## src/rtl/arc4_prga_pkg.sv

```systemverilog
// ARC4 PRGA shared definitions.
//   prga_state_t  : controller state encoding
//   PRINT_*_DEF   : default printable-byte window
//   is_printable  : inclusive window test used on every plaintext byte
package arc4_prga_pkg;

   typedef enum logic [3:0] {
      ST_IDLE,
      ST_RD_LEN,
      ST_WAIT_LEN,
      ST_WR_LEN,
      ST_RD_SI,
      ST_WAIT_SI,
      ST_RD_SJ,
      ST_WAIT_SJ,
      ST_WR_SI,
      ST_WR_SJ,
      ST_RD_PAD,
      ST_WAIT_PAD,
      ST_WR_PT,
      ST_DONE
   } prga_state_t;

   localparam logic [7:0] PRINT_LO_DEF = 8'h20;
   localparam logic [7:0] PRINT_HI_DEF = 8'h7E;

   function automatic logic is_printable(input logic [7:0] b,
                                         input logic [7:0] lo,
                                         input logic [7:0] hi);
      return (b >= lo) && (b <= hi);
   endfunction

endpackage

```

## src/rtl/arc4_prga_if.sv

```systemverilog
// ARC4 PRGA bus bundle: start handshake plus the S, ciphertext and
// plaintext memory ports.
//   slave  : the PRGA engine (takes en and read data, drives everything else)
//   master : the surrounding core / memories
interface arc4_prga_if;
   logic       en;
   logic       rdy;
   logic       invalid;
   logic [7:0] s_addr;
   logic [7:0] s_rddata;
   logic [7:0] s_wrdata;
   logic       s_wren;
   logic [7:0] ct_addr;
   logic [7:0] ct_rddata;
   logic [7:0] pt_addr;
   logic [7:0] pt_wrdata;
   logic       pt_wren;

   modport slave (
      input  en, s_rddata, ct_rddata,
      output rdy, invalid, s_addr, s_wrdata, s_wren,
             ct_addr, pt_addr, pt_wrdata, pt_wren
   );

   modport master (
      output en, s_rddata, ct_rddata,
      input  rdy, invalid, s_addr, s_wrdata, s_wren,
             ct_addr, pt_addr, pt_wrdata, pt_wren
   );
endinterface

```

## src/rtl/arc4_prga.sv

```systemverilog
// ARC4 pseudo-random generation + decrypt stage.
// Walks the length-prefixed ciphertext, performs the PRGA swap on S for each
// byte, XORs the pad into the ciphertext and writes the length-prefixed
// plaintext. Flags any non-printable plaintext byte.
// Ports:
//   clk  : system clock
//   rst  : synchronous active-high reset
//   bus  : arc4_prga_if.slave (en/rdy/invalid, S, ct and pt memory ports)
// All memories have one cycle of read latency; each read state is followed by
// a wait state that holds the address so read data is valid in the next state.
//
// state       | meaning
// ------------+-----------------------------------------------
// IDLE        | rdy=1, waiting for en
// RD_LEN      | present ct[0]
// WAIT_LEN    | hold ct[0]
// WR_LEN      | latch len, write pt[0], k=1, j=0
// RD_SI       | i=k, present s[i]
// WAIT_SI     | hold s[i]
// RD_SJ       | latch si, j+=si, present s[j]
// WAIT_SJ     | hold s[j]
// WR_SI       | latch sj, s[i]<=sj
// WR_SJ       | s[j]<=si
// RD_PAD      | present s[si+sj] and ct[k]
// WAIT_PAD    | hold pad / ct addresses
// WR_PT       | pt[k]<=pad^ct, printability check, loop or finish
// DONE        | one cycle before returning to IDLE
module arc4_prga
   import arc4_prga_pkg::*;
#(
   parameter bit         ABORT_ON_INVALID = 1'b1,
   parameter logic [7:0] PRINT_LO         = PRINT_LO_DEF,
   parameter logic [7:0] PRINT_HI         = PRINT_HI_DEF
) (
   input  logic        clk,
   input  logic        rst,
   arc4_prga_if.slave  bus
);

   prga_state_t state, state_nxt;
   logic [7:0]  i, j, k, len, si, sj;
   logic        invalid_q;

   logic [7:0]  pt_byte;
   logic        byte_bad;
   logic        last_byte;

   assign pt_byte   = bus.s_rddata ^ bus.ct_rddata;
   assign byte_bad  = !is_printable(pt_byte, PRINT_LO, PRINT_HI);
   assign last_byte = ((byte_bad || invalid_q) && ABORT_ON_INVALID) || (k == len);

   always_ff @(posedge clk) begin
      if (rst) begin
         state     <= ST_IDLE;
         i         <= '0;
         j         <= '0;
         k         <= '0;
         len       <= '0;
         si        <= '0;
         sj        <= '0;
         invalid_q <= 1'b0;
      end else begin
         state <= state_nxt;
         case (state)
            ST_IDLE:  if (bus.en) invalid_q <= 1'b0;
            ST_WR_LEN: begin
               len <= bus.ct_rddata;
               k   <= 8'd1;
               j   <= 8'd0;
            end
            ST_RD_SI: i <= k;
            ST_RD_SJ: begin
               si <= bus.s_rddata;
               j  <= j + bus.s_rddata;
            end
            ST_WR_SI: sj <= bus.s_rddata;
            ST_WR_PT: begin
               if (byte_bad) invalid_q <= 1'b1;
               if (!last_byte) k <= k + 8'd1;
            end
            default: ;
         endcase
      end
   end

   // Outputs are decoded from state; reset forces them to their idle values
   // in the same cycle so a reset landing on a write state cannot write.
   always_comb begin
      state_nxt     = state;
      bus.rdy       = 1'b0;
      bus.invalid   = invalid_q && !rst;
      bus.s_addr    = 8'd0;
      bus.s_wrdata  = 8'd0;
      bus.s_wren    = 1'b0;
      bus.ct_addr   = 8'd0;
      bus.pt_addr   = 8'd0;
      bus.pt_wrdata = 8'd0;
      bus.pt_wren   = 1'b0;

      case (state)
         ST_IDLE: begin
            bus.rdy = 1'b1;
            if (bus.en) state_nxt = ST_RD_LEN;
         end
         ST_RD_LEN:   state_nxt = ST_WAIT_LEN;
         ST_WAIT_LEN: state_nxt = ST_WR_LEN;
         ST_WR_LEN: begin
            bus.pt_wrdata = bus.ct_rddata;
            bus.pt_wren   = !rst;
            state_nxt     = (bus.ct_rddata == 8'd0) ? ST_DONE : ST_RD_SI;
         end
         ST_RD_SI: begin
            bus.s_addr = k;
            state_nxt  = ST_WAIT_SI;
         end
         ST_WAIT_SI: begin
            bus.s_addr = i;
            state_nxt  = ST_RD_SJ;
         end
         ST_RD_SJ: begin
            bus.s_addr = j + bus.s_rddata;
            state_nxt  = ST_WAIT_SJ;
         end
         ST_WAIT_SJ: begin
            bus.s_addr = j;
            state_nxt  = ST_WR_SI;
         end
         ST_WR_SI: begin
            bus.s_addr   = i;
            bus.s_wrdata = bus.s_rddata;
            bus.s_wren   = !rst;
            state_nxt    = ST_WR_SJ;
         end
         ST_WR_SJ: begin
            bus.s_addr   = j;
            bus.s_wrdata = si;
            bus.s_wren   = !rst;
            state_nxt    = ST_RD_PAD;
         end
         ST_RD_PAD: begin
            bus.s_addr  = si + sj;
            bus.ct_addr = k;
            state_nxt   = ST_WAIT_PAD;
         end
         ST_WAIT_PAD: begin
            bus.s_addr  = si + sj;
            bus.ct_addr = k;
            state_nxt   = ST_WR_PT;
         end
         ST_WR_PT: begin
            bus.pt_addr   = k;
            bus.pt_wrdata = pt_byte;
            bus.pt_wren   = !rst;
            state_nxt     = last_byte ? ST_DONE : ST_RD_SI;
         end
         ST_DONE: state_nxt = ST_IDLE;
         default: state_nxt = ST_IDLE;
      endcase

      if (rst) begin
         bus.rdy       = 1'b1;
         bus.s_addr    = 8'd0;
         bus.s_wrdata  = 8'd0;
         bus.ct_addr   = 8'd0;
         bus.pt_addr   = 8'd0;
         bus.pt_wrdata = 8'd0;
      end
   end

endmodule

```

## src/flat_wrapper.sv

```systemverilog
// flat-port wrapper written by rule: the top's interface ports become plain ports
module arc4_prga_flat import arc4_prga_pkg::*;
#(
   parameter bit         ABORT_ON_INVALID = 1'b1,
   parameter logic [7:0] PRINT_LO         = PRINT_LO_DEF,
   parameter logic [7:0] PRINT_HI         = PRINT_HI_DEF
)
  (clk, rst, bus_en, bus_s_rddata, bus_ct_rddata, bus_rdy, bus_invalid, bus_s_addr, bus_s_wrdata, bus_s_wren, bus_ct_addr, bus_pt_addr, bus_pt_wrdata, bus_pt_wren);
  arc4_prga_if bus_i ();
  input  logic clk;
  input  logic rst;
  input wire logic [$bits(bus_i.en)-1:0] bus_en;
  input wire logic [$bits(bus_i.s_rddata)-1:0] bus_s_rddata;
  input wire logic [$bits(bus_i.ct_rddata)-1:0] bus_ct_rddata;
  output wire logic [$bits(bus_i.rdy)-1:0] bus_rdy;
  output wire logic [$bits(bus_i.invalid)-1:0] bus_invalid;
  output wire logic [$bits(bus_i.s_addr)-1:0] bus_s_addr;
  output wire logic [$bits(bus_i.s_wrdata)-1:0] bus_s_wrdata;
  output wire logic [$bits(bus_i.s_wren)-1:0] bus_s_wren;
  output wire logic [$bits(bus_i.ct_addr)-1:0] bus_ct_addr;
  output wire logic [$bits(bus_i.pt_addr)-1:0] bus_pt_addr;
  output wire logic [$bits(bus_i.pt_wrdata)-1:0] bus_pt_wrdata;
  output wire logic [$bits(bus_i.pt_wren)-1:0] bus_pt_wren;
  assign bus_i.en = bus_en;
  assign bus_i.s_rddata = bus_s_rddata;
  assign bus_i.ct_rddata = bus_ct_rddata;
  assign bus_rdy = bus_i.rdy;
  assign bus_invalid = bus_i.invalid;
  assign bus_s_addr = bus_i.s_addr;
  assign bus_s_wrdata = bus_i.s_wrdata;
  assign bus_s_wren = bus_i.s_wren;
  assign bus_ct_addr = bus_i.ct_addr;
  assign bus_pt_addr = bus_i.pt_addr;
  assign bus_pt_wrdata = bus_i.pt_wrdata;
  assign bus_pt_wren = bus_i.pt_wren;
  arc4_prga #(.ABORT_ON_INVALID(ABORT_ON_INVALID), .PRINT_LO(PRINT_LO), .PRINT_HI(PRINT_HI)) u_core (.clk(clk), .rst(rst), .bus(bus_i));
endmodule
```

## config.mk

```make
export PLATFORM = ihp-sg13g2
export DESIGN_NAME = arc4_prga_flat
export DESIGN_NICKNAME = d
export VERILOG_FILES = /design/src/rtl/arc4_prga_pkg.sv /design/src/rtl/arc4_prga_if.sv /design/src/rtl/arc4_prga.sv /design/src/flat_wrapper.sv
export SDC_FILE = /design/constraint.sdc
export NUM_CORES = 1
export LEC_CHECK = 0
export BUFFER_PORTS_ARGS = -buffer_cell sg13g2_buf_2
export CORE_ASPECT_RATIO = 1.4
export CORE_MARGIN = 30
export CORE_UTILIZATION = 35
export CTS_CLUSTER_SIZE = 5
export DETAILED_ROUTE_END_ITERATION = 12
export REMOVE_ABC_BUFFERS = 1
export SKIP_LAST_GASP = 1
export SLEW_MARGIN = 20
export SYNTH_ARGS = -nofsm -noshare
export SYNTH_HDL_FRONTEND = slang
export SYNTH_SLANG_ARGS = --single-unit
```

## constraint.sdc

```tcl
create_clock -name clk -period 1.3 [get_ports clk]
set_input_delay 0.26 -clock clk [delete_from_list [all_inputs] [get_ports clk]]
set_output_delay 0.26 -clock clk [all_outputs]
set_load 0.005 [all_outputs]
```

==> results_dict.tcl, run 1 <==
set metrics [dict create \
    synth_cell_types 35 \
    hp-class "flip-flop to flip-flop" \
    seq_area_frac_synth_pct 34.89 \
    crit_arrival_ps 1530 \
    cp.required_ps 1040 \
    worstSetupPathType "flip-flop to primary output" \
    power_mw 3.721 \
    ys_warn_count 1 \
    final.setup.tns_ps -5848 \
    synth_top_cell_by_area "dfrbpq_1" \
    violations "setup timing" \
    numCtsBuffers 9 \
    dp_hpwl_um 16600 \
    worstSkewPairLatency_ps 180 \
    synth-xor-area-share_pct 7.607 \
    avgSynthCellArea_um2 13.24 \
    start_util_pct 35.61 \
    cts_tree "built" \
    rsz0062_at_grt "true" \
    cts_hold_buf 0 \
    dpl.cell_count 792 \
    rows 45 \
    grt-ovfl-total 0 \
    tightest_slew_ps 266.7 \
    hold_viol_final 0 \
    root_buffer "buf_8" \
    ant_nets 0 \
    gp_congestion 0.5191 \
    antenna_cells 0 \
    grt_max_degree 9 \
    first_pass_iters 5 \
    area_growth_pct 38.62 \
    wl_per_cell_um 24.84 \
    instances_no_fill 842 \
    final_cell_mix "buf_1, nand2_1, buf_2" \
    maxCapViolations 0 \
    htreeDepth 3 \
    vias_per_cell 5.758 \
    final_cell_area_mm2 0.01032 \
    cp_top_family "compound AO/OA/AOI/OAI gates" \
    final_common_cell "buf_1" \
    power.density_mw_per_mm2 360.7 \
    final.setup_skew_ps 6.259 \
    clock-sinks 53 \
    yosys.area.top_type_share_pct 34.89 \
    num_tap_cells 0 \
    fp.dieArea_mm2 0.04261 \
    grt_pass1_vias 4589 \
    coreArea_mm2 0.02090 \
    drt_iter0_drc 261 \
    critical_path.max_stage_delay_ps 200 \
    post_dp_cell_area_mm2 0.009214 \
    crit_chain "or2_1 > a221oi_1 > buf_2 > nor3_2 > o21ai_1 > a21oi_1 > a221oi_1 > a21oi_1 > buf_2" \
    drive_above_1_share_pct 25.18 \
    clk_path_buf_depth 2 \
    slowest_stage "a221oi_1" \
    grt_first_pass_wirelength_um 31270 \
    yosys_register_bits 53 \
    netlist_area_mm2 0.007443 \
    synthSimpleGateAreaFrac_pct 28.13 \
    start_kind "flip-flop" \
    period_minus_slack_ps 1788 \
    io_buffers 62 \
    max_freq_mhz 559.3 \
    synth-main-ff-cell "dfrbpq_1" \
    final_util_pct 49.36 \
    grt_usage_pct 6.446 \
    cts.clk_slew.worst_paths_ps 30 \
    final_nets 860 \
    setup_viol 49 \
    synth_area_leaders "dfrbpq_1, nand2_1, a21oi_1" \
    cp.buffers_inverters 2 \
    slew_headroom_pct 89.36 \
    io_pins 63 \
    fin_ws_ps -487.9 \
    drc 0 \
    vias 4848 \
    p_leak_nw 713.2 \
    syn_inst 562 \
    synth_compound_area_share_pct 19.18 \
    die_y_um 232.5 \
    status "finished with violations" \
    cp_max_fo 4 \
    dieWidth_um 183.2 \
    peakVddDrop_uv 7365 \
    grt_antenna_before_repair 0 \
    fin_crit_sh_pct 137.5 \
    fillers 1279 \
    maxSlewViolCount 0 \
    drv_fanout 0 \
    endpoint_kind "primary output" \
    muxShareOfSynthArea_pct 1.243 \
    finalWirelength_um 20910 \
    synth_comb_area_leader "simple AND/OR/NAND/NOR gates" \
]
## registers in the layout, indices dropped and copies added, names as in the netlist
| register | flops |
|---|---|
| u_core.i | 8 |
| u_core.j | 8 |
| u_core.k | 8 |
| u_core.len | 8 |
| u_core.si | 8 |
| u_core.sj | 8 |
| u_core.state | 4 |
| u_core.invalid_q | 1 |
## where the power goes
group	switching, mW	internal (mW)
clock	0.429	0.517
sequential	0.0193	2.24
combinational	0.285	0.225
## cells in the mapped netlist (2+ instances only)
library cell  instances
o21ai_1              37
a221oi_1             11
a21oi_1              77
xnor2_1              23
or3_1                 3
or3_2                 2
nor2_1               50
a22oi_1              12
or2_1                11
a21o_1                7
nor2b_1               7
and3_1                3
buf_2                11
nor3_1               11
nand2_1             108
nor4_1                6
buf_4                 3
inv_1                16
nand3b_1              4
buf_16                2
dfrbpq_1             53
buf_1                27
buf_8                 6
nand3_1               5
nand2b_1              6
mux2_1                4
and2_1               34
xor2_1               16
## cell families after synthesis
family	count (synthesis)
and+or+nand+nor	254
muxes	5
other	1
AOI/OAI and AO/OA	145
buffers and inverters	65
DFF	53
xor gates and xnor gates	39
## per-layer routing
metal   track usage, %  wire (um)  share of wire [%]  vias up
Metal1               -          -                  -     2424
Metal2           18.01      11680                 56     2217
Metal3           8.697       7910                 38      207
Metal4          0.1032       1325                6.3        0
Metal5               0          0                  0        -
## per-stage QoR
stage	hold WS, ps	setup slack [ps]
floorplan	271.6	-134.7
global route	314.6	-651.6
global placement	288.8	-396.9
CTS	300.4	-503.9
detailed placement	291.0	-407.0
finish	300.9	-487.9
## worst register-to-register path: cells and delay by family (launching register included)
kind / cells / stage delay, ps
AO/OA/AOI/OAI: 1 / 110
flip-flops: 1 / 210
buffers and inverters: 4 / 340
AND/OR/NAND/NOR: 5 / 570
## final timing paths
check / cells after the start / slack [ps] / endpoint / start
worst max-delay path: 9 / -490 / bus_s_addr[5] / u_core.sj[1]$_SDFFE_PP0P_
worst min-delay path: 2 / 300 / u_core.i[2]$_SDFFE_PP0P_ / u_core.i[2]$_SDFFE_PP0P_
worst max register to register: 10 / -50 / u_core.k[6]$_SDFFE_PP0P_ / u_core.state[2]$_SDFFE_PP0P_
worst min register to register: 2 / 300 / u_core.i[2]$_SDFFE_PP0P_ / u_core.i[2]$_SDFFE_PP0P_
## area by class of cell
cell class	count	area (um^2)	area share (%)
Clock buffer	9	212.3	2.058
Multi-Input combinational cell	443	4463	43.26
Clock inverter	3	16.33	0.1583
Sequential cell	53	2609	25.29
Tie cell	53	384.7	3.728
Timing Repair Buffer	265	2535	24.57
Inverter	16	96.16	0.9321
## repair_timing
item	4_1_cts	5_1_grt
pin swaps	42	42
setup buffers	30	21
setup endpoints to repair	51	66
hold endpoints to repair	0	0
gates resized for setup	63	55
Note: power is estimated with default switching activity, not from simulation.
==> run 2, diff against run 1 <==
--- a/config.mk
+++ b/config.mk
@@ -6,11 +6,12 @@
 export NUM_CORES = 1
 export LEC_CHECK = 0
 export BUFFER_PORTS_ARGS = -buffer_cell sg13g2_buf_2
-export CORE_ASPECT_RATIO = 1.4
+export CORE_ASPECT_RATIO = 0.6
 export CORE_MARGIN = 30
-export CORE_UTILIZATION = 35
+export CORE_UTILIZATION = 54
 export CTS_CLUSTER_SIZE = 5
 export DETAILED_ROUTE_END_ITERATION = 12
+export PLACE_DENSITY = 0.79
 export REMOVE_ABC_BUFFERS = 1
 export SKIP_LAST_GASP = 1
 export SLEW_MARGIN = 20
==> results_dict.tcl, run 2 (synthesis results as in run 1) <==
set metrics [dict create \
    status "finished with violations" \
    violations "setup timing" \
    area_growth_pct 42.13 \
    drc 0 \
    final.setup_skew_ps 4.505 \
    power.density_mw_per_mm2 358.1 \
    cts_hold_buf 0 \
    vias_per_cell 6.252 \
    rsz0062_at_grt "true" \
    final.setup.tns_ps -10240 \
    drv_fanout 0 \
    setup_viol 59 \
    fp.dieArea_mm2 0.03193 \
    first_pass_iters 5 \
    final_common_cell "buf_1" \
    clock-sinks 53 \
    critPathMostFrequentCell "buf_2" \
    fillers 534 \
    grt-ovfl-total 0 \
    final_cell_mix "buf_1, nand2_1, buf_2" \
    slowest_stage "dfrbpq_2" \
    gp_congestion 0.5211 \
    tightest_slew_ps 289.4 \
    grt_max_degree 9 \
    root_buffer "buf_8" \
    ant_nets 0 \
    maxSlewViolCount 0 \
    worstSkewPairLatency_ps 180 \
    max_freq_mhz 546.7 \
    critical_path.max_stage_delay_ps 190 \
    coreArea_mm2 0.01315 \
    period_minus_slack_ps 1829 \
    grt_pass1_vias 4730 \
    final_nets 871 \
    instances_no_fill 853 \
    dp_hpwl_um 17270 \
    antenna_cells 0 \
    maxCapViolations 0 \
    cts.clk_slew.worst_paths_ps 30 \
    cp.required_ps 1040 \
    fin_crit_sh_pct 140.7 \
    wl_per_cell_um 28.21 \
    vias 5333 \
    io_pins 63 \
    grt_first_pass_wirelength_um 32570 \
    grt_antenna_before_repair 0 \
    cts_tree "built" \
    htreeDepth 3 \
    crit_arrival_ps 1570 \
    peakVddDrop_uv 7384 \
    io_buffers 62 \
    start_kind "flip-flop" \
    dpl.cell_count 797 \
    cp.buffers_inverters 4 \
    p_leak_nw 243.7 \
    cp_top_family "compound AO/OA/AOI/OAI gates" \
    num_tap_cells 0 \
    finalWirelength_um 24060 \
    grt_usage_pct 9.016 \
    cp_max_fo 3 \
    post_dp_cell_area_mm2 0.009208 \
    slew_headroom_pct 88.46 \
    dieWidth_um 211.6 \
    rows 23 \
    fin_ws_ps -529.1 \
    hp-class "flip-flop to flip-flop" \
    die_y_um 150.9 \
    power_mw 3.788 \
    drt_iter0_drc 601 \
    pre_cts_slack_ps -374.1 \
    endpoint_kind "primary output" \
    clk_path_buf_depth 2 \
    drive_above_1_share_pct 25.09 \
    final_cell_area_mm2 0.01058 \
    start_util_pct 56.62 \
    crit_chain "buf_2 > and2_1 > a221oi_1 > buf_2 > buf_2 > o21ai_1 > o21ai_1 > xnor2_1 > a221oi_1 > a21oi_1 > buf_2" \
    numCtsBuffers 9 \
    worstSetupPathType "flip-flop to primary output" \
    hold_viol_final 0 \
]
-- run 2: area by class of cell --
cell class,instances,area (um^2),area share (%)
clock buffers,9,212.3,2.007
clock inverters,3,16.33,0.1544
inverters,16,92.53,0.8748
multi-input cells,443,4456,42.13
flip-flops and latches,53,2611,24.68
tie cells,53,384.7,3.636
repair buffers,276,2805,26.52
-- run 2: metrics by stage --
stage               util, %  hold WS [ps]
CTS                   76.40         305.5
global route          80.47         321.1
detailed placement    70.05         296.4
global placement      70.05         287.0
finish                80.47         302.7
floorplan                 -         271.6
-- run 2: power breakdown --
group	switching (mW)	total, mW	internal, mW
Clock	0.432	0.949	0.517
Sequential	0.0206	2.27	2.24
Combinational	0.317	0.574	0.256
-- run 2: layer usage --
metal | routed length [um] | global-route usage, %
Metal4 | 2247 | 0.3542
Metal2 | 11010 | 21.21
Metal3 | 10620 | 15.19
Metal5 | 190 | 0.08632
-- run 2: worst register-to-register path, stage by stage (launching register included) --
cell	delay, ps
dfrbpq_2	210
buf_8	90
buf_1	70
buf_1	60
or2_1	120
or2_1	140
buf_2	110
buf_8	80
buf_1	70
and2_2	130
buf_8	100
or3_1	120
a21oi_1	80
-- run 2: final timing paths --
check	start	endpoint	slack, ps	cells past startpoint
max	u_core.si[1]$_SDFFE_PP0P_	bus_s_addr[4]	-530	11
min	u_core.i[4]$_SDFFE_PP0P_	u_core.i[4]$_SDFFE_PP0P_	300	2
max reg2reg	u_core.state[2]$_SDFFE_PP0P_	u_core.k[4]$_SDFFE_PP0P_	-220	12
min reg2reg	u_core.i[4]$_SDFFE_PP0P_	u_core.i[4]$_SDFFE_PP0P_	300	2
-- run 2: what timing repair did --
action                     in CTS  in global routing
pin swaps                      48                 49
setup buffers                  33                 33
hold endpoints to repair        0                  0
setup endpoints to repair      57                 68
resized for setup              81                 66
==> run 3, diff against run 2 <==
--- a/config.mk
+++ b/config.mk
@@ -6,12 +6,14 @@
 export NUM_CORES = 1
 export LEC_CHECK = 0
 export BUFFER_PORTS_ARGS = -buffer_cell sg13g2_buf_2
+export CELL_PAD_IN_SITES_DETAIL_PLACEMENT = 0
+export CELL_PAD_IN_SITES_GLOBAL_PLACEMENT = 2
 export CORE_ASPECT_RATIO = 0.6
 export CORE_MARGIN = 30
-export CORE_UTILIZATION = 54
-export CTS_CLUSTER_SIZE = 5
+export CORE_UTILIZATION = 33
+export CTS_CLUSTER_SIZE = 7
 export DETAILED_ROUTE_END_ITERATION = 12
-export PLACE_DENSITY = 0.79
+export PLACE_DENSITY_LB_ADDON = 0.1
 export REMOVE_ABC_BUFFERS = 1
 export SKIP_LAST_GASP = 1
 export SLEW_MARGIN = 20
==> results_dict.tcl, run 3 (synthesis results as in run 1) <==
set metrics [dict create \
    worstSetupEndpoint "bus_s_addr[4]" \
    vias_per_cell 5.407 \
    seq_area_mm2 0.002613 \
    fin_crit_sh_pct 141.0 \
    ant_nets 0 \
    rsz0062_at_grt "true" \
    coreArea_mm2 0.02194 \
    power.density_mw_per_mm2 357.0 \
    drt_iter0_drc 183 \
    slew_headroom_pct 89.65 \
    dp_hpwl_um 17830 \
    drive_above_1_share_pct 25.60 \
    r2r_slack_ps -20 \
    drc 0 \
    drv_fanout 0 \
    gp_congestion 0.4944 \
    fp.dieArea_mm2 0.04477 \
    r2r-end "u_core.k[5]$_SDFFE_PP0P_" \
    final.setup_skew_ps 2.290 \
    violations "setup timing" \
    p_leak_nw 757.6 \
    crit_start "u_core.si[1]$_SDFFE_PP0P_" \
    worstSetupPathType "flip-flop to primary output" \
    fin_ws_ps -532.8 \
    final_util_pct 47.57 \
    crit_arrival_ps 1570 \
    start_kind "flip-flop" \
    peakVddDrop_uv 10080 \
    power_mw 3.725 \
    multiInputGateArea_mm2 0.004482 \
    status "finished with violations" \
    grt_antenna_before_repair 0 \
    final_nets 858 \
    worstSkewPairLatency_ps 180 \
    rows 30 \
    vias 4542 \
    die_y_um 176.3 \
    cts_tree "built" \
    cts_hold_buf 0 \
    hold_viol_final 0 \
    final_common_cell "buf_1" \
    grt_max_degree 9 \
    cts.clk_slew.worst_paths_ps 30 \
    maxCapViolations 0 \
    finalWirelength_um 21800 \
    max_freq_mhz 545.6 \
    cp.required_ps 1040 \
    grt-ovfl-total 0 \
    root_buffer "buf_8" \
    endpoint_kind "primary output" \
    num_tap_cells 0 \
    grt_pass1_vias 4663 \
    io_buffers 62 \
    final.setup.tns_ps -6512 \
    r2r_cells 11 \
    first_pass_iters 4 \
    final_cell_mix "buf_1, nand2_1, buf_2" \
    hp-class "flip-flop to flip-flop" \
    period_minus_slack_ps 1833 \
    numCtsBuffers 9 \
    fillers 1430 \
    antenna_cells 0 \
    worst_hold_slack_ps 300.1 \
    clk_path_buf_depth 2 \
    setup_viol 44 \
    clock-sinks 53 \
    pre_cts_slack_ps -352.3 \
    reg2reg_from "u_core.state[0]$_SDFFE_PP0P_" \
    start_util_pct 33.93 \
    maxSlewViolCount 0 \
    tightest_slew_ps 259.4 \
    io_pins 63 \
    grt_first_pass_wirelength_um 32410 \
    area_growth_pct 40.20 \
    wl_per_cell_um 25.95 \
    cp_max_fo 3 \
    htreeDepth 3 \
    grt_usage_pct 6.320 \
    dieWidth_um 253.9 \
]
run 3: cell types whose count changed in the layout (fill, tap and decap cells not counted), moves of 3 or more:
cell     change
buf_8        +4
buf_4        +3
buf_16       -4
buf_2        -6
nor2_1       +5
nand2_1      -7
nor2_2       -5
buf_1       -10
nand2_2      +7
run 3: final cells by class:
class,instances,area share (%)
Inverter,16,0.8868
Tie cell,53,3.686
Multi-Input combinational cell,443,42.95
Clock buffer,9,2.034
Clock inverter,3,0.1565
Timing Repair Buffer,263,25.25
Sequential cell,53,25.04
run 3: worst min-delay path by stage:
stage                             start                             to  slack (ps)  cells past startpoint
4_1_cts        u_core.i[4]$_SDFFE_PP0P_       u_core.i[4]$_SDFFE_PP0P_         300                      2
5_1_grt                          bus_en  u_core.invalid_q$_SDFFE_PP0P_         320                      4
2_1_floorplan  u_core.i[2]$_SDFFE_PP0P_       u_core.i[2]$_SDFFE_PP0P_         270                      2
3_5_place_dp   u_core.i[4]$_SDFFE_PP0P_       u_core.i[4]$_SDFFE_PP0P_         290                      2
6_report       u_core.i[4]$_SDFFE_PP0P_       u_core.i[4]$_SDFFE_PP0P_         300                      2
3_3_place_gp   u_core.i[4]$_SDFFE_PP0P_       u_core.i[4]$_SDFFE_PP0P_         280                      2
run 3: critical path, cell delays in order, from the launching register on:
cell and delay, ps:
dfrbpq_2 190, buf_2 70, and2_1 90, a221oi_1 100, buf_2 120, buf_1 90
buf_8 80, nor3_2 30, o21ai_1 110, buf_2 130, xnor2_1 80, a221oi_1 150
a21oi_1 90, buf_2 90
run 3: layer usage:
metal	up-vias	part of all wire, %	wire length, um	GRT usage [%]
Metal3	78	51	11210	12.24
Metal5	-	0	0	0
Metal1	2418	-	-	-
Metal2	2046	47	10280	13.07
Metal4	0	1.4	315	0
run 3: per-stage QoR:
stage	cell area, um^2	std cells
6_report	10430	840
2_1_floorplan	7249	565
4_1_cts	9939	828
5_1_grt	10430	840
3_3_place_gp	9210	795
3_5_place_dp	9210	795
run 3: power breakdown:
part / internal [mW] / switching [mW]
combinational: 0.223 / 0.284
sequential: 2.24 / 0.0167
clock: 0.518 / 0.438
total: 2.99 / 0.739
run 3: what timing repair did:
action,4_1_cts,5_1_grt
pin swaps,41,52
setup buffers,22,17
resized for setup,71,72
endpoints found under the setup margin,59,65
